Note: the PDK is modified. The flow below ran on ASAP7 with modified .lib files, in which the cells' delays, pin capacitances and power were randomly rescaled. The results are therefore not those of the original ASAP7. The other PDK files (.lef, .gds, wire RC) are unchanged.

$ cat src/rtl/axi_bridge_pkg.sv
// axi_bridge_pkg: shared state encodings, AXI constants and line-address helper
// for the cache-to-AXI burst bridge.
package axi_bridge_pkg;
    typedef enum logic [1:0] {R_IDLE, R_ADDR, R_DATA} rd_state_e;
    typedef enum logic [1:0] {W_IDLE, W_ADDR, W_DATA, W_RESP} wr_state_e;
    localparam logic [1:0] AXI_BURST_INCR = 2'b01;
    localparam logic [2:0] AXI_SIZE_4B = 3'b010;
    localparam logic [3:0] WB_AXI_ID = 4'd1;
    function automatic logic [31:0] line_addr(input logic [31:0] a, input int off_w);
        return a & ~((32'd1 << off_w) - 32'd1);
    endfunction
endpackage

$ cat src/rtl/axi_burst_bridge_rr_arbiter.sv
// rr_arbiter: round-robin arbiter; the search starts one past the last winner,
// and the pointer only moves when advance is high and someone actually won.
module rr_arbiter #(
    parameter int N = 2
) (
    input  logic         aclk,
    input  logic         aresetn,
    input  logic [N-1:0] req,
    input  logic         advance,
    output logic [N-1:0] gnt
);
    localparam int IW = (N > 1) ? $clog2(N) : 1;
    logic [IW-1:0] ptr_q, sel, j;
    logic found;
    always_comb begin
        gnt = '0;
        sel = ptr_q;
        j = ptr_q;
        found = 1'b0;
        for (int i = 1; i <= N; i++) begin
            j = IW'((int'(ptr_q) + i) % N);
            if (!found && req[j]) begin
                found = 1'b1;
                sel = j;
                gnt[j] = 1'b1;
            end
        end
    end
    always_ff @(posedge aclk) begin
        if (!aresetn) ptr_q <= IW'(N - 1);
        else if (advance && found) ptr_q <= sel;
    end
endmodule

$ cat src/rtl/axi_burst_bridge.sv
// axi_burst_bridge: NUM_RD cache line-read ports and one write-back port onto a single AXI3 master.
// Optional BRIDGE_RAW_CHECK_EN holds back reads that hit the line currently being written back.
module axi_burst_bridge
    import axi_bridge_pkg::*;
#(
    parameter int NUM_RD = 2,
    parameter int LINE_WORDS = 16,
    parameter int IDX_W = (NUM_RD > 1) ? $clog2(NUM_RD) : 1
) (
    input  logic                    aclk,
    input  logic                    aresetn,
    input  logic [NUM_RD-1:0]       rd_req,
    input  logic [NUM_RD*32-1:0]    rd_addr,
    output logic [NUM_RD-1:0]       rd_rdy,
    output logic [NUM_RD-1:0]       ret_valid,
    output logic                    ret_last,
    output logic [31:0]             ret_data,
    input  logic                    wr_req,
    input  logic [31:0]             wr_addr,
    input  logic [LINE_WORDS*32-1:0] wr_data,
    output logic                    wr_rdy,
    output logic [3:0]              arid,
    output logic [31:0]             araddr,
    output logic [7:0]              arlen,
    output logic [2:0]              arsize,
    output logic [1:0]              arburst,
    output logic                    arvalid,
    input  logic                    arready,
    input  logic [3:0]              rid,
    input  logic [31:0]             rdata,
    input  logic [1:0]              rresp,
    input  logic                    rlast,
    input  logic                    rvalid,
    output logic                    rready,
    output logic [3:0]              awid,
    output logic [31:0]             awaddr,
    output logic [7:0]              awlen,
    output logic [2:0]              awsize,
    output logic [1:0]              awburst,
    output logic                    awvalid,
    input  logic                    awready,
    output logic [3:0]              wid,
    output logic [31:0]             wdata,
    output logic [3:0]              wstrb,
    output logic                    wlast,
    output logic                    wvalid,
    input  logic                    wready,
    input  logic [3:0]              bid,
    input  logic [1:0]              bresp,
    input  logic                    bvalid,
    output logic                    bready
);
    localparam int OFF_W = $clog2(LINE_WORDS * 4);
    localparam int BW = $clog2(LINE_WORDS);

    rd_state_e r_state_q;
    wr_state_e w_state_q;
    logic [IDX_W-1:0] grant_q, gidx;
    logic [31:0] raddr_q, gaddr, waddr_q;
    logic [LINE_WORDS*32-1:0] wbuf_q;
    logic [BW-1:0] beat_q;
    logic [NUM_RD-1:0] raw_mask, gnt;
    logic r_idle, r_match;
    logic unused_ok;

    assign unused_ok = ^{rresp, bresp, bid};

`ifdef BRIDGE_RAW_CHECK_EN
    // Mask stays up until bvalid, so the read sees memory after the write lands.
    always_comb begin
        raw_mask = '0;
        for (int i = 0; i < NUM_RD; i++)
            raw_mask[i] = (w_state_q != W_IDLE) &&
                          (line_addr(rd_addr[32*i +: 32], OFF_W) == line_addr(waddr_q, OFF_W));
    end
`else
    assign raw_mask = '0;
`endif

    assign r_idle = (r_state_q == R_IDLE);

    rr_arbiter #(.N(NUM_RD)) u_arb (
        .aclk    (aclk),
        .aresetn (aresetn),
        .req     (rd_req & ~raw_mask),
        .advance (r_idle),
        .gnt     (gnt)
    );

    always_comb begin
        gidx = '0;
        gaddr = '0;
        for (int i = 0; i < NUM_RD; i++)
            if (gnt[i]) begin
                gidx = IDX_W'(i);
                gaddr = rd_addr[32*i +: 32];
            end
    end

    assign rd_rdy    = r_idle ? gnt : '0;
    assign r_match   = (r_state_q == R_DATA) && rvalid && (rid == 4'(grant_q));
    assign ret_valid = r_match ? (NUM_RD'(1) << grant_q) : '0;
    assign ret_last  = r_match && rlast;
    assign ret_data  = rdata;
    assign arvalid   = (r_state_q == R_ADDR);
    assign araddr    = line_addr(raddr_q, OFF_W);
    assign arlen     = 8'(LINE_WORDS - 1);
    assign arsize    = AXI_SIZE_4B;
    assign arburst   = AXI_BURST_INCR;
    assign arid      = 4'(grant_q);
    assign rready    = (r_state_q == R_DATA);

    always_ff @(posedge aclk) begin
        if (!aresetn) begin
            r_state_q <= R_IDLE;
            grant_q <= '0;
            raddr_q <= '0;
        end else begin
            case (r_state_q)
                R_IDLE: if (|gnt) begin
                    grant_q <= gidx;
                    raddr_q <= gaddr;
                    r_state_q <= R_ADDR;
                end
                R_ADDR: if (arready) r_state_q <= R_DATA;
                R_DATA: if (r_match && rlast) r_state_q <= R_IDLE;
                default: r_state_q <= R_IDLE;
            endcase
        end
    end

    assign wr_rdy  = (w_state_q == W_IDLE) && wr_req;
    assign awvalid = (w_state_q == W_ADDR);
    assign awaddr  = line_addr(waddr_q, OFF_W);
    assign awlen   = 8'(LINE_WORDS - 1);
    assign awsize  = AXI_SIZE_4B;
    assign awburst = AXI_BURST_INCR;
    assign awid    = WB_AXI_ID;
    assign wvalid  = (w_state_q == W_DATA);
    assign wdata   = wbuf_q[32*beat_q +: 32];
    assign wstrb   = 4'hF;
    assign wid     = WB_AXI_ID;
    assign wlast   = wvalid && (beat_q == BW'(LINE_WORDS - 1));
    assign bready  = (w_state_q == W_RESP);

    always_ff @(posedge aclk) begin
        if (!aresetn) begin
            w_state_q <= W_IDLE;
            waddr_q <= '0;
            wbuf_q <= '0;
            beat_q <= '0;
        end else begin
            case (w_state_q)
                W_IDLE: if (wr_req) begin
                    waddr_q <= wr_addr;
                    wbuf_q <= wr_data;
                    beat_q <= '0;
                    w_state_q <= W_ADDR;
                end
                W_ADDR: if (awready) w_state_q <= W_DATA;
                W_DATA: if (wready) begin
                    beat_q <= beat_q + 1'b1;
                    if (wlast) w_state_q <= W_RESP;
                end
                W_RESP: if (bvalid) w_state_q <= W_IDLE;
                default: w_state_q <= W_IDLE;
            endcase
        end
    end
endmodule

$ cat config.mk
export PLATFORM = asap7
export DESIGN_NAME = axi_burst_bridge
export DESIGN_NICKNAME = d
export VERILOG_FILES = /design/src/rtl/axi_bridge_pkg.sv /design/src/rtl/axi_burst_bridge_rr_arbiter.sv /design/src/rtl/axi_burst_bridge.sv
export SDC_FILE = /design/constraint.sdc
export NUM_CORES = 1
export LEC_CHECK = 0
export ABC_CLOCK_PERIOD_IN_PS = 1290
export BUFFER_PORTS_ARGS = -buffer_cell BUFx3_ASAP7_75t_R
export CAP_MARGIN = 20
export CORE_ASPECT_RATIO = 0.7
export CORE_UTILIZATION = 60
export CORNER = WC
export CTS_CLUSTER_SIZE = 25
export DETAILED_ROUTE_END_ITERATION = 6
export PLACE_DENSITY = 0.88
export REMOVE_ABC_BUFFERS = 1
export SYNTH_ARGS = -nofsm -noshare
export SYNTH_HDL_FRONTEND = slang
export SYNTH_HIERARCHICAL = 1
export SYNTH_MINIMUM_KEEP_SIZE = 0
export SYNTH_SLANG_ARGS = --single-unit
export WC_NLDM_LIB_FILES = /design/modified/asap7sc7p5t_AO_RVT_SS_nldm_211120.lib /design/modified/asap7sc7p5t_INVBUF_RVT_SS_nldm_220122.lib /design/modified/asap7sc7p5t_OA_RVT_SS_nldm_211120.lib /design/modified/asap7sc7p5t_SIMPLE_RVT_SS_nldm_211120.lib /design/modified/asap7sc7p5t_SEQ_RVT_SS_nldm_220123.lib
$ cat constraint.sdc
# times in ps, capacitances in fF
create_clock -name aclk -period 1290 [get_ports aclk]
set_input_delay 0 -clock aclk [delete_from_list [all_inputs] [get_ports aclk]]
set_output_delay 0 -clock aclk [all_outputs]
set_load 0.5 [all_outputs]
$ cat asap7_excerpts/config.mk
# Excerpt of asap7/config.mk
# The design's config.mk overrides what is set with ?=.
export DONT_USE_CELLS          = *x1p*_ASAP7* *xp*_ASAP7*
export DONT_USE_CELLS          += SDF* ICG*
export IO_PLACER_H             ?= M4
export IO_PLACER_V             ?= M5
export PLACE_DENSITY ?= 0.60
export MIN_ROUTING_LAYER       ?= M2
export MIN_CLK_ROUTING_LAYER   ?= M4
export MAX_ROUTING_LAYER       ?= M7
$ cat asap7_excerpts/tech.lef
# Excerpt of asap7/lef/asap7_tech_1x_201209.lef
LAYER M2
  TYPE ROUTING ;
  DIRECTION HORIZONTAL ;
  WIDTH 0.018 ;
  PITCH 0.045 0.036 ;
END M2
LAYER M3
  TYPE ROUTING ;
  DIRECTION VERTICAL ;
  PITCH 0.036 ;
  WIDTH 0.018 ;
END M3
LAYER M4
  TYPE ROUTING ;
  DIRECTION HORIZONTAL ;
  PITCH 0.048 ;
  WIDTH 0.024 ;
END M4
LAYER M5
  TYPE ROUTING ;
  DIRECTION VERTICAL ;
  PITCH 0.048 ;
  WIDTH 0.024 ;
END M5
LAYER M6
  TYPE ROUTING ;
  DIRECTION HORIZONTAL ;
  PITCH 0.064 ;
  WIDTH 0.032 ;
END M6
LAYER M7
  TYPE ROUTING ;
  DIRECTION VERTICAL ;
  PITCH 0.064 ;
  WIDTH 0.032 ;
  TYPE ROUTING ;
  DIRECTION VERTICAL ;
END M7
# Excerpt of asap7/lef/asap7sc7p5t_28_R_1x_220121a.lef
SITE asap7sc7p5t
  CLASS CORE ;
  SIZE 0.054 BY 0.270 ;
END asap7sc7p5t
$ cat asap7_excerpts/setRC.tcl
# Excerpt of asap7/setRC.tcl
# kohm/um and fF/um, for estimates until the routed wires are extracted.
set_layer_rc -layer M2 -resistance 4.62311E-02 -capacitance 1.84542E-01
set_layer_rc -layer M3 -resistance 3.63251E-02 -capacitance 1.53955E-01
set_layer_rc -layer M4 -resistance 2.03083E-02 -capacitance 1.89434E-01
set_layer_rc -layer M5 -resistance 1.93005E-02 -capacitance 1.71593E-01
set_layer_rc -layer M6 -resistance 1.18619E-02 -capacitance 1.76146E-01
set_layer_rc -layer M7 -resistance 1.25311E-02 -capacitance 1.47030E-01
set_wire_rc -signal -resistance 3.23151E-02 -capacitance 1.73323E-01
set_wire_rc -clock -resistance 5.13971E-02 -capacitance 1.44549E-01
$ cat asap7_excerpts/modified/cells.lib
/* modified .lib (not the original values) */
/* Excerpt of the modified library that the flow read. It holds, for a selection of cell families,
   the type with the most total area after synthesis. Some cells of the worst setup path after
   layout are included. Delay tables are given for some arcs of that path, cut to the rows and
   columns near its slews and loads. Where several tables fit an arc's edges, the slowest sets its
   delay; tables that set no delay on this path are left out. The other tables are samples, cut to
   their first index points. Units and nominal conditions, the same in each file, are given once.
   Everything else is left out. */
/* /design/modified/asap7sc7p5t_AO_RVT_SS_nldm_211120.lib (modified) */
library (asap7sc7p5t_AO_RVT_SS_nldm_211120) {
  delay_model : table_lookup;
  capacitive_load_unit (1,ff);
  leakage_power_unit : "1pW";
  time_unit : "1ps";
  voltage_unit : "1V";
  nom_voltage : 0.63;
  lu_table_template (delay_template_7x7_x1) {
    variable_1 : input_net_transition;
    variable_2 : total_output_net_capacitance;
  }
  cell (AO221x1_ASAP7_75t_R) {
    area : 0.1458;
    leakage_power () {
      value : 2033.97;
    }
    pin (Y) {
      direction : output;
      function : "(A1 * A2) + (B1 * B2) + (C)";
      max_capacitance : 46.08;
      timing () {
        related_pin : "A1";
        timing_sense : positive_unate;
        timing_type : combinational;
        cell_rise (delay_template_7x7_x1) {
          index_1 ("5, 10, 20");
          index_2 ("0.72, 1.44, 2.88");
          values ( \
            "67.5387, 78.1313, 96.5812", \
            "70.1798, 80.7959, 99.2614", \
            "75.9526, 86.5544, 104.999" \
          );
        }
      }
    }
    pin (A1) {
      direction : input;
      capacitance : 0.406554;
      rise_capacitance : 0.403917;
      fall_capacitance : 0.406554;
    }
    pin (A2) {
      direction : input;
      capacitance : 0.376341;
      rise_capacitance : 0.375496;
      fall_capacitance : 0.376341;
    }
    pin (B1) {
      direction : input;
      capacitance : 0.4498;
      rise_capacitance : 0.449697;
      fall_capacitance : 0.4498;
    }
    pin (B2) {
      direction : input;
      capacitance : 0.419487;
      rise_capacitance : 0.419487;
      fall_capacitance : 0.415682;
    }
    pin (C) {
      direction : input;
      capacitance : 0.416542;
      rise_capacitance : 0.412646;
      fall_capacitance : 0.416542;
    }
  }
}
/* /design/modified/asap7sc7p5t_INVBUF_RVT_SS_nldm_220122.lib (modified) */
library (asap7sc7p5t_INVBUF_RVT_SS_nldm_211120) {
  lu_table_template (delay_template_7x7_x1) {
    variable_1 : input_net_transition;
    variable_2 : total_output_net_capacitance;
  }
  power_lut_template (power_template_7x7_x1) {
    variable_1 : input_transition_time;
    variable_2 : total_output_net_capacitance;
  }
  cell (BUFx2_ASAP7_75t_R) {
    area : 0.0729;
    pin (Y) {
      direction : output;
      function : "A";
      max_capacitance : 92.16;
      timing () {
        related_pin : "A";
        timing_sense : positive_unate;
        timing_type : combinational;
        cell_fall (delay_template_7x7_x1) {
          index_1 ("20, 40");
          index_2 ("1.44, 2.88");
          values ( \
            "54.3814, 62.0515", \
            "65.9822, 73.6651" \
          );
        }
      }
    }
    pin (A) {
      direction : input;
      capacitance : 0.390005;
      rise_capacitance : 0.390005;
      fall_capacitance : 0.389909;
    }
  }
  cell (BUFx3_ASAP7_75t_R) {
    area : 0.08748;
    leakage_power () {
      value : 2942;
    }
    pin (Y) {
      direction : output;
      function : "A";
      max_capacitance : 92.16;
      internal_power () {
        related_pin : "A";
        rise_power (power_template_7x7_x1) {
          index_1 ("5, 10");
          index_2 ("1.44, 2.88");
          values ( \
            "0.302074, 0.313926", \
            "0.298242, 0.309256" \
          );
        }
      }
    }
    pin (A) {
      direction : input;
      capacitance : 0.452534;
      rise_capacitance : 0.452495;
      fall_capacitance : 0.452534;
    }
  }
  cell (BUFx6f_ASAP7_75t_R) {
    area : 0.1458;
    pin (Y) {
      direction : output;
      function : "A";
      max_capacitance : 184.32;
      timing () {
        related_pin : "A";
        timing_sense : positive_unate;
        timing_type : combinational;
        cell_fall (delay_template_7x7_x1) {
          index_1 ("40, 80, 160");
          index_2 ("23.04, 46.08, 92.16");
          values ( \
            "90.2083, 121.63, 183.439", \
            "108.281, 139.721, 201.506", \
            "132.326, 164.114, 225.736" \
          );
        }
      }
    }
    pin (A) {
      direction : input;
      capacitance : 0.861815;
      rise_capacitance : 0.861815;
      fall_capacitance : 0.860875;
    }
  }
  cell (INVx1_ASAP7_75t_R) {
    area : 0.04374;
    leakage_power () {
      value : 834.446;
    }
    pin (Y) {
      direction : output;
      function : "!A";
      max_capacitance : 46.08;
    }
    pin (A) {
      direction : input;
      capacitance : 0.491951;
      rise_capacitance : 0.491951;
      fall_capacitance : 0.491395;
    }
  }
  cell (INVx3_ASAP7_75t_R) {
    area : 0.0729;
    pin (Y) {
      direction : output;
      function : "!A";
      max_capacitance : 92.16;
      timing () {
        related_pin : "A";
        timing_sense : negative_unate;
        timing_type : combinational;
        cell_fall (delay_template_7x7_x1) {
          index_1 ("80, 160");
          index_2 ("1.44, 2.88, 5.76");
          values ( \
            "30.9882, 40.7514, 55.8212", \
            "41.615, 55.2274, 76.3352" \
          );
        }
      }
    }
    pin (A) {
      direction : input;
      capacitance : 1.39584;
      rise_capacitance : 1.39584;
      fall_capacitance : 1.39383;
    }
  }
}
/* /design/modified/asap7sc7p5t_OA_RVT_SS_nldm_211120.lib (modified) */
library (asap7sc7p5t_OA_RVT_SS_nldm_211120) {
  lu_table_template (delay_template_7x7_x1) {
    variable_1 : input_net_transition;
    variable_2 : total_output_net_capacitance;
  }
  power_lut_template (power_template_7x7_x1) {
    variable_1 : input_transition_time;
    variable_2 : total_output_net_capacitance;
  }
  cell (OA211x2_ASAP7_75t_R) {
    area : 0.11664;
    leakage_power () {
      value : 1638.65;
    }
    pin (Y) {
      direction : output;
      function : "(A1 * B * C) + (A2 * B * C)";
      max_capacitance : 92.16;
      timing () {
        related_pin : "B";
        timing_sense : positive_unate;
        timing_type : combinational;
        when : "(A1 * A2 * C)";
        cell_fall (delay_template_7x7_x1) {
          index_1 ("20, 40, 80");
          index_2 ("1.44, 2.88, 5.76");
          values ( \
            "97.2958, 107.812, 124.318", \
            "109.167, 119.676, 136.262", \
            "134.857, 145.089, 161.588" \
          );
        }
      }
      internal_power () {
        related_pin : "C";
        when : "(!A1 * A2 * B)";
        rise_power (power_template_7x7_x1) {
          index_1 ("5, 10, 20");
          index_2 ("1.44, 2.88");
          values ( \
            "0.125457, 0.128745", \
            "0.124868, 0.128165", \
            "0.123829, 0.127388" \
          );
        }
      }
    }
    pin (A1) {
      direction : input;
      capacitance : 0.362014;
      rise_capacitance : 0.360043;
      fall_capacitance : 0.362014;
    }
    pin (A2) {
      direction : input;
      capacitance : 0.385122;
      rise_capacitance : 0.385122;
      fall_capacitance : 0.384762;
    }
    pin (B) {
      direction : input;
      capacitance : 0.291954;
      rise_capacitance : 0.291954;
      fall_capacitance : 0.287948;
    }
    pin (C) {
      direction : input;
      capacitance : 0.300125;
      rise_capacitance : 0.300125;
      fall_capacitance : 0.294615;
    }
  }
}
/* /design/modified/asap7sc7p5t_SIMPLE_RVT_SS_nldm_211120.lib (modified) */
library (asap7sc7p5t_SIMPLE_RVT_SS_nldm_211120) {
  lu_table_template (delay_template_7x7_x1) {
    variable_1 : input_net_transition;
    variable_2 : total_output_net_capacitance;
  }
  cell (AND4x1_ASAP7_75t_R) {
    area : 0.10206;
    leakage_power () {
      value : 1424.9;
    }
    pin (Y) {
      direction : output;
      function : "(A * B * C * D)";
      max_capacitance : 46.08;
      timing () {
        related_pin : "A";
        timing_sense : positive_unate;
        timing_type : combinational;
        cell_rise (delay_template_7x7_x1) {
          index_1 ("5, 10");
          index_2 ("0.72, 1.44, 2.88");
          values ( \
            "44.2765, 51.6378, 64.1299", \
            "45.45, 52.7851, 65.1839" \
          );
        }
      }
    }
    pin (A) {
      direction : input;
      capacitance : 0.514347;
      rise_capacitance : 0.513735;
      fall_capacitance : 0.514347;
    }
    pin (B) {
      direction : input;
      capacitance : 0.475175;
      rise_capacitance : 0.475175;
      fall_capacitance : 0.466983;
    }
    pin (C) {
      direction : input;
      capacitance : 0.471797;
      rise_capacitance : 0.471797;
      fall_capacitance : 0.46218;
    }
    pin (D) {
      direction : input;
      capacitance : 0.489627;
      rise_capacitance : 0.489627;
      fall_capacitance : 0.478766;
    }
  }
  cell (NAND2x1_ASAP7_75t_R) {
    area : 0.08748;
    leakage_power () {
      value : 907.711;
    }
    pin (Y) {
      direction : output;
      function : "(!A) + (!B)";
      max_capacitance : 46.08;
      timing () {
        related_pin : "A";
        timing_sense : negative_unate;
        timing_type : combinational;
        cell_rise (delay_template_7x7_x1) {
          index_1 ("5, 10");
          index_2 ("0.72, 1.44");
          values ( \
            "17.0587, 22.4678", \
            "18.9325, 24.388" \
          );
        }
      }
    }
    pin (A) {
      direction : input;
      capacitance : 0.804662;
      rise_capacitance : 0.804662;
      fall_capacitance : 0.776405;
    }
    pin (B) {
      direction : input;
      capacitance : 0.804266;
      rise_capacitance : 0.804186;
      fall_capacitance : 0.804266;
    }
  }
  cell (NOR2x1_ASAP7_75t_R) {
    area : 0.08748;
    leakage_power () {
      value : 1176.7;
    }
    pin (Y) {
      direction : output;
      function : "(!A * !B)";
      max_capacitance : 46.08;
      timing () {
        related_pin : "A";
        timing_sense : negative_unate;
        timing_type : combinational;
        cell_rise (delay_template_7x7_x1) {
          index_1 ("5, 10");
          index_2 ("0.72, 1.44");
          values ( \
            "19.3831, 25.8468", \
            "21.6518, 28.1633" \
          );
        }
      }
    }
    pin (A) {
      direction : input;
      capacitance : 0.959009;
      rise_capacitance : 0.931354;
      fall_capacitance : 0.959009;
    }
    pin (B) {
      direction : input;
      capacitance : 0.974767;
      rise_capacitance : 0.974767;
      fall_capacitance : 0.97301;
    }
  }
  cell (OR2x2_ASAP7_75t_R) {
    area : 0.08748;
    leakage_power () {
      value : 1368.65;
    }
    pin (Y) {
      direction : output;
      function : "(A) + (B)";
      max_capacitance : 92.16;
      timing () {
        related_pin : "B";
        timing_sense : positive_unate;
        timing_type : combinational;
        cell_fall (delay_template_7x7_x1) {
          index_1 ("160, 320");
          index_2 ("1.44, 2.88");
          values ( \
            "114.937, 124.623", \
            "142.724, 153.413" \
          );
        }
      }
    }
    pin (A) {
      direction : input;
      capacitance : 0.368967;
      rise_capacitance : 0.362422;
      fall_capacitance : 0.368967;
    }
    pin (B) {
      direction : input;
      capacitance : 0.37972;
      rise_capacitance : 0.37972;
      fall_capacitance : 0.378936;
    }
  }
  cell (OR3x4_ASAP7_75t_R) {
    area : 0.13122;
    pin (Y) {
      direction : output;
      function : "(A) + (B) + (C)";
      max_capacitance : 184.32;
      timing () {
        related_pin : "A";
        timing_sense : positive_unate;
        timing_type : combinational;
        cell_fall (delay_template_7x7_x1) {
          index_1 ("20, 40, 80, 160");
          index_2 ("2.88, 5.76, 11.52");
          values ( \
            "128.194, 141.068, 161.139", \
            "136.537, 149.36, 169.414", \
            "155.926, 168.726, 188.673", \
            "191.867, 204.909, 225.15" \
          );
        }
      }
    }
    pin (A) {
      direction : input;
      capacitance : 0.428871;
      rise_capacitance : 0.428871;
      fall_capacitance : 0.423964;
    }
    pin (B) {
      direction : input;
      capacitance : 0.394477;
      rise_capacitance : 0.391235;
      fall_capacitance : 0.394477;
    }
    pin (C) {
      direction : input;
      capacitance : 0.41826;
      rise_capacitance : 0.41246;
      fall_capacitance : 0.41826;
    }
  }
  cell (TIEHIx1_ASAP7_75t_R) {
    area : 0.04374;
    leakage_power () {
      value : 0.936672;
    }
    pin (H) {
      direction : output;
      function : "1";
    }
  }
  cell (XOR2x2_ASAP7_75t_R) {
    area : 0.16038;
    leakage_power () {
      value : 3192.78;
    }
    pin (Y) {
      direction : output;
      function : "(A * !B) + (!A * B)";
      max_capacitance : 92.16;
      timing () {
        related_pin : "A";
        timing_sense : positive_unate;
        timing_type : combinational;
        when : "!B";
        cell_rise (delay_template_7x7_x1) {
          index_1 ("5, 10");
          index_2 ("1.44, 2.88");
          values ( \
            "42.4395, 50.2838", \
            "44.3109, 52.1384" \
          );
        }
      }
    }
    pin (A) {
      direction : input;
      capacitance : 0.694749;
      rise_capacitance : 0.642476;
      fall_capacitance : 0.694749;
    }
    pin (B) {
      direction : input;
      capacitance : 0.738948;
      rise_capacitance : 0.738948;
      fall_capacitance : 0.732385;
    }
  }
}
/* /design/modified/asap7sc7p5t_SEQ_RVT_SS_nldm_220123.lib (modified) */
library (asap7sc7p5t_SEQ_RVT_SS_nldm_220123) {
  lu_table_template (delay_template_7x7) {
    variable_1 : input_net_transition;
    variable_2 : total_output_net_capacitance;
  }
  power_lut_template (passive_power_template_7x1) {
    variable_1 : input_transition_time;
  }
  cell (DFFHQNx1_ASAP7_75t_R) {
    area : 0.2916;
    leakage_power () {
      value : 3935.3;
    }
    pin (QN) {
      direction : output;
      function : "IQN";
      max_capacitance : 46.08;
      timing () {
        related_pin : "CLK";
        timing_sense : non_unate;
        timing_type : rising_edge;
        cell_rise (delay_template_7x7) {
          index_1 ("20, 40");
          index_2 ("5.76, 11.52, 23.04");
          values ( \
            "115.641, 153.635, 227.579", \
            "122.435, 160.434, 234.392" \
          );
        }
      }
    }
    pin (CLK) {
      direction : input;
      capacitance : 0.410907;
      rise_capacitance : 0.410842;
      fall_capacitance : 0.410907;
      internal_power () {
        when : "(!D * !QN)";
        fall_power (passive_power_template_7x1) {
          index_1 ("5, 10");
          values ( \
            "0.415198, 0.413263" \
          );
        }
      }
    }
    pin (D) {
      direction : input;
      capacitance : 0.482748;
      rise_capacitance : 0.482748;
      fall_capacitance : 0.477164;
    }
    ff (IQN,IQNN) {
      clocked_on : "CLK";
      next_state : "!D";
    }
  }
}
(results with the modified .lib)
Use of the excerpt's cells after synthesis
{"lib_cell": "DFFHQNx1", "count": 574, "total_area_um2": 167.378}
{"lib_cell": "OA211x2", "count": 757, "total_area_um2": 88.296}
{"lib_cell": "BUFx3", "count": 556, "total_area_um2": 48.639}
{"lib_cell": "NAND2x1", "count": 519, "total_area_um2": 45.402}
{"lib_cell": "BUFx2", "count": 316, "total_area_um2": 23.036}
{"lib_cell": "OR2x2", "count": 220, "total_area_um2": 19.246}
{"lib_cell": "INVx1", "count": 258, "total_area_um2": 11.285}
{"lib_cell": "AO221x1", "count": 26, "total_area_um2": 3.791}
{"lib_cell": "BUFx6f", "count": 24, "total_area_um2": 3.499}
{"lib_cell": "AND4x1", "count": 19, "total_area_um2": 1.939}
{"lib_cell": "NOR2x1", "count": 7, "total_area_um2": 0.612}
{"lib_cell": "XOR2x2", "count": 1, "total_area_um2": 0.160}
{"lib_cell": "INVx3", "count": 1, "total_area_um2": 0.073}
{"lib_cell": "TIEHIx1", "count": 1, "total_area_um2": 0.044}
{"lib_cell": "types not in the excerpt (17)", "count": 283, "total_area_um2": 35.838}
{"lib_cell": "total", "count": 3562, "total_area_um2": 449.239}

Slew, load and delay along the final worst setup path
Extracted parasitics: loads include the wires, and delays are computed at the effective capacitance, not at the whole load.
{"block": "layout_launch", "path_type": "register to register", "launch_clk_at_ps": 223.3}
{"lib_cell": "DFFHQNx1", "pins": "CLK to QN", "edge_in_out": "rise to rise", "input_wire_delay_ps": 0.0, "input_slew_ps": 35.8, "fanout": 9, "output_load_fF": 7.08, "cell_delay_ps": 129.5, "t_out_ps": 352.7}
{"lib_cell": "INVx3", "pins": "A to Y", "edge_in_out": "rise to fall", "input_wire_delay_ps": 0.5, "input_slew_ps": 118.6, "fanout": 4, "output_load_fF": 3.27, "cell_delay_ps": 50.1, "t_out_ps": 403.3}
{"lib_cell": "OR3x4", "pins": "A to Y", "edge_in_out": "fall to fall", "input_wire_delay_ps": 0.4, "input_slew_ps": 57.0, "fanout": 2, "output_load_fF": 4.32, "cell_delay_ps": 150.9, "t_out_ps": 554.6}
{"lib_cell": "BUFx6f", "pins": "A to Y", "edge_in_out": "fall to fall", "input_wire_delay_ps": 0.8, "input_slew_ps": 62.7, "fanout": 43, "output_load_fF": 37.23, "cell_delay_ps": 115.0, "t_out_ps": 670.4}
{"lib_cell": "BUFx6f", "pins": "A to Y", "edge_in_out": "fall to fall", "input_wire_delay_ps": 5.4, "input_slew_ps": 127.9, "fanout": 51, "output_load_fF": 37.46, "cell_delay_ps": 130.8, "t_out_ps": 806.5}
{"lib_cell": "BUFx6f", "pins": "A to Y", "edge_in_out": "fall to fall", "input_wire_delay_ps": 17.5, "input_slew_ps": 144.6, "fanout": 78, "output_load_fF": 54.18, "cell_delay_ps": 155.5, "t_out_ps": 979.5}
{"lib_cell": "OR2x2", "pins": "B to Y", "edge_in_out": "fall to fall", "input_wire_delay_ps": 22.1, "input_slew_ps": 196.9, "fanout": 1, "output_load_fF": 0.72, "cell_delay_ps": 116.4, "t_out_ps": 1118.0}
{"lib_cell": "BUFx2", "pins": "A to Y", "edge_in_out": "fall to fall", "input_wire_delay_ps": 0.1, "input_slew_ps": 35.6, "fanout": 1, "output_load_fF": 1.14, "cell_delay_ps": 61.8, "t_out_ps": 1179.9}
{"lib_cell": "OA211x2", "pins": "B to Y", "edge_in_out": "fall to fall", "input_wire_delay_ps": 0.1, "input_slew_ps": 22.5, "fanout": 1, "output_load_fF": 0.55, "cell_delay_ps": 92.3, "t_out_ps": 1272.3}
{"lib_cell": "BUFx2", "pins": "A to Y", "edge_in_out": "fall to fall", "input_wire_delay_ps": 0.0, "input_slew_ps": 35.8, "fanout": 1, "output_load_fF": 0.75, "cell_delay_ps": 59.9, "t_out_ps": 1332.2}
{"block": "layout_capture", "t_arrival_ps": 1332.3, "required_ps": 1500.7, "path_slack_ps": 168.4}

(results with the modified .lib)
==> results.yml <==
run_status:
  outcome: "finished with violations"
  violations: "hold timing"
global_routing:
  grt.overflow.total: 0
  grt_util_all_layers: 0.1591
  grt_pass1_vias: 32320
  grt_start_max_net_pins: 86
  grt_first_pass_wirelength_um: 17490
floorplan:
  ios: 845
  die_h_um: 24.89
  rows: 84
  core_area_um2: 741.0
  start_util: 0.6063
  die_width_um: 34.70
  die_area_um2: 863.9
sta:
  layout_min_cycle_time_ps: 1122
  finalSetupViolCount: 0
  fin_skew_ps: 15.94
  relSlewSlack: 0.03662
  slew_violations: 0
  setup_ws_ps: 168.4
  worstMarginPinSlew_ps: 308.3
  finalHoldViolations: 122
  fin_tns_setup_ps: 0
  fmax_mhz: 891.6
  hold_ws_ps: -81.78
  rsz0062_at_grt: "false"
  period_share: 0.8694
clock_tree:
  clock_sinks: 574
  cts_buffers: 36
  path_clk_slew_ps: 36
  clock_latency_ps: 224
  htreeDepth: 2
  cts_resized: 0
  cts_tree: "done"
  cts_root_buf: "BUFx8"
  cts_buffer_depth: 3
layout:
  antenna_cells: 0
  final_util: 0.7755
  syn_to_final_growth_pct: 27.90
  drive_above_1_share: 0.6743
  nets: 5761
run:
  cap_violations: 0
setup_path:
  crit_type: "flop to flop"
  r2r_slack_ps: 168
  reg2reg_from: "w_state_q[1]"
  cp_max_fo: 78
  end_kind: "flop"
  reg2reg_depth: 9
  worstPathRequired_ps: 1501
  cp-start-kind: "flop"
  crit_arrival_ps: 1332
  r2r-end: "wbuf_q[35]"
drt:
  drc: 0
  vias_per_cell: 7.899
  first_pass_iters: 5
  wl_per_cell_um: 3.020
  drt-total-wl_um: 16100
  drt_iter0_markers: 1599
  vias: 42120
  drtAntennaViolNets: 0
synthesis:
  synth_most_common_cell: "OA211x2"
  synth_area_leaders: "DFFHQNx1, OA211x2, BUFx3"
  synth_top_area_frac: 0.3726
  synth.cells.most_frequent: "OA211x2, DFFHQNx1, BUFx3"
  yosysTopAreaCell: "DFFHQNx1"
  ys_ff_latch: 574
  synthArstFlopShare: 0
  netlist_instances: 3562
  avgSynthCellArea_um2: 0.1261
  ys_types: 31
  synth_warnings: 33
  seq_area_frac_synth: 0.3726
  ys.flop_type: "DFFHQNx1"
  netlist_area_um2: 449.2
power_and_ir_drop:
  ir_drop_mv: 1.707
  p_leak_nw: 7552
  p_per_area_nw_per_um2: 2079
hold_path:
  holdPathStages: 3
  hold_path_class: "input port to flop"
  min_from: "wr_data[253]"
  min_to: "wbuf_q[253]"
placement:
  dpl.hpwl_um: 7284
  pre_cts_ws_ps: 350.3
  gp_congestion: 0.5925
  port_buffers: 701
critical path: stages (launching register included):
cell and delay [ps]:
DFFHQNx1 129, INVx3 50, OR3x4 151, BUFx6f 115, BUFx6f 131, BUFx6f 155, OR2x2 116, BUFx2 62
OA211x2 92, BUFx2 60
metrics by stage:
step	cell area, µm²	power (mW)	instances
2_1_floorplan	366.0	1.043	2675
3_3_place_gp	441.4	0.6924	3639
3_5_place_dp	441.4	0.6956	3639
4_1_cts	509.6	1.105	4441
5_1_grt	574.6	1.209	5332
6_report	574.6	1.195	5332
state kept, by name, summed over array words and instances, names as in the netlist:
| register | cells |
|---|---|
| grant_q | 1 |
| r_state_q | 2 |
| beat_q | 4 |
| u_arb/ptr_q | 1 |
| w_state_q | 2 |
| raddr_q | 26 |
| waddr_q | 26 |
| wbuf_q | 512 |
layer usage:
layer | up-vias | GRT usage | wire [µm]
M4 | 1193 | 0.06668 | 2781
M2 | 20940 | 0.3368 | 4047
M5 | 65 | 0.05041 | 1218
M3 | 5437 | 0.3197 | 7962
M7 | - | 0 | 21
M1 | 14480 | - | -
M6 | 12 | 0.009436 | 70
where the power goes:
group	switching [mW]	internal, mW	leakage [nW]	total [mW]
sequential	0.0266	0.432	2020	0.460
combinational	0.113	0.231	5220	0.349
clock	0.143	0.242	313	0.385
how the worst max path moves through the flow:
stage                             from           to  slack [ps]  cells after the start
after CTS                    beat_q[0]     wdata[5]         226                      7
after detailed placement  w_state_q[1]  wbuf_q[419]         350                      7
after global placement    w_state_q[1]  wbuf_q[431]         358                      7
after global routing      w_state_q[1]  wbuf_q[189]         155                      9
final                     w_state_q[1]   wbuf_q[35]         168                      9
after floorplan           w_state_q[1]  waddr_q[10]      -11899                      4
cells by family (layout without fill, tap and decap cells):
| kind of cell | count (synthesis) | after routing | synth area share |
|---|---|---|---|
| xor gates and xnor gates | 1 | 1 | 0.0003570 |
| AOI/OAI and AO/OA | 865 | 865 | 0.2301 |
| other | 2 | 53 | 0.0001947 |
| DFF | 574 | 574 | 0.3726 |
| buffers and inverters | 1201 | 2709 | 0.2161 |
| and+or+nand+nor | 919 | 919 | 0.1807 |
final cells by class:
| type | instances | area (µm²) |
|---|---|---|
| clock buffer | 53 | 13.57 |
| clock inverter | 8 | 0.6269 |
| fill | 2064 | 166.4 |
| inverter | 263 | 11.68 |
| multi-input combinational | 1785 | 184.8 |
| sequential | 574 | 167.4 |
| tap | 211 | 6.153 |
| tie | 53 | 2.318 |
| timing repair buffer | 2385 | 188.1 |
cell usage in the layout (no fill, tap or decap), types with 2 or more instances in the layout:
master,count
OR4x1,2
AO221x1,26
BUFx4,3
AND2x2,13
NOR2x1,7
OA211x2,757
BUFx12f,3
TIELOx1,35
DFFHQNx3,2
OA21x2,7
OR3x1,102
BUFx2,1632
INVx2,3
INVx1,257
OR5x1,15
BUFx3,700
DFFHQNx1,572
BUFx8,5
AOI21x1,4
BUFx16f,32
OAI21x1,2
OAI22x1,64
INVx3,8
AND3x1,20
AO21x1,3
OR2x2,220
BUFx6f,63
AND4x1,19
TIEHIx1,18
NAND2x1,519
timing repair:
| action | 4_1_cts | 5_1_grt |
|---|---|---|
| setup buffers | 0 | 0 |
| endpoints found under the setup margin | 0 | 0 |
| hold buffers | 741 | 891 |
| hold endpoints to repair | 574 | 573 |
Power figures use the tool's default switching activity.
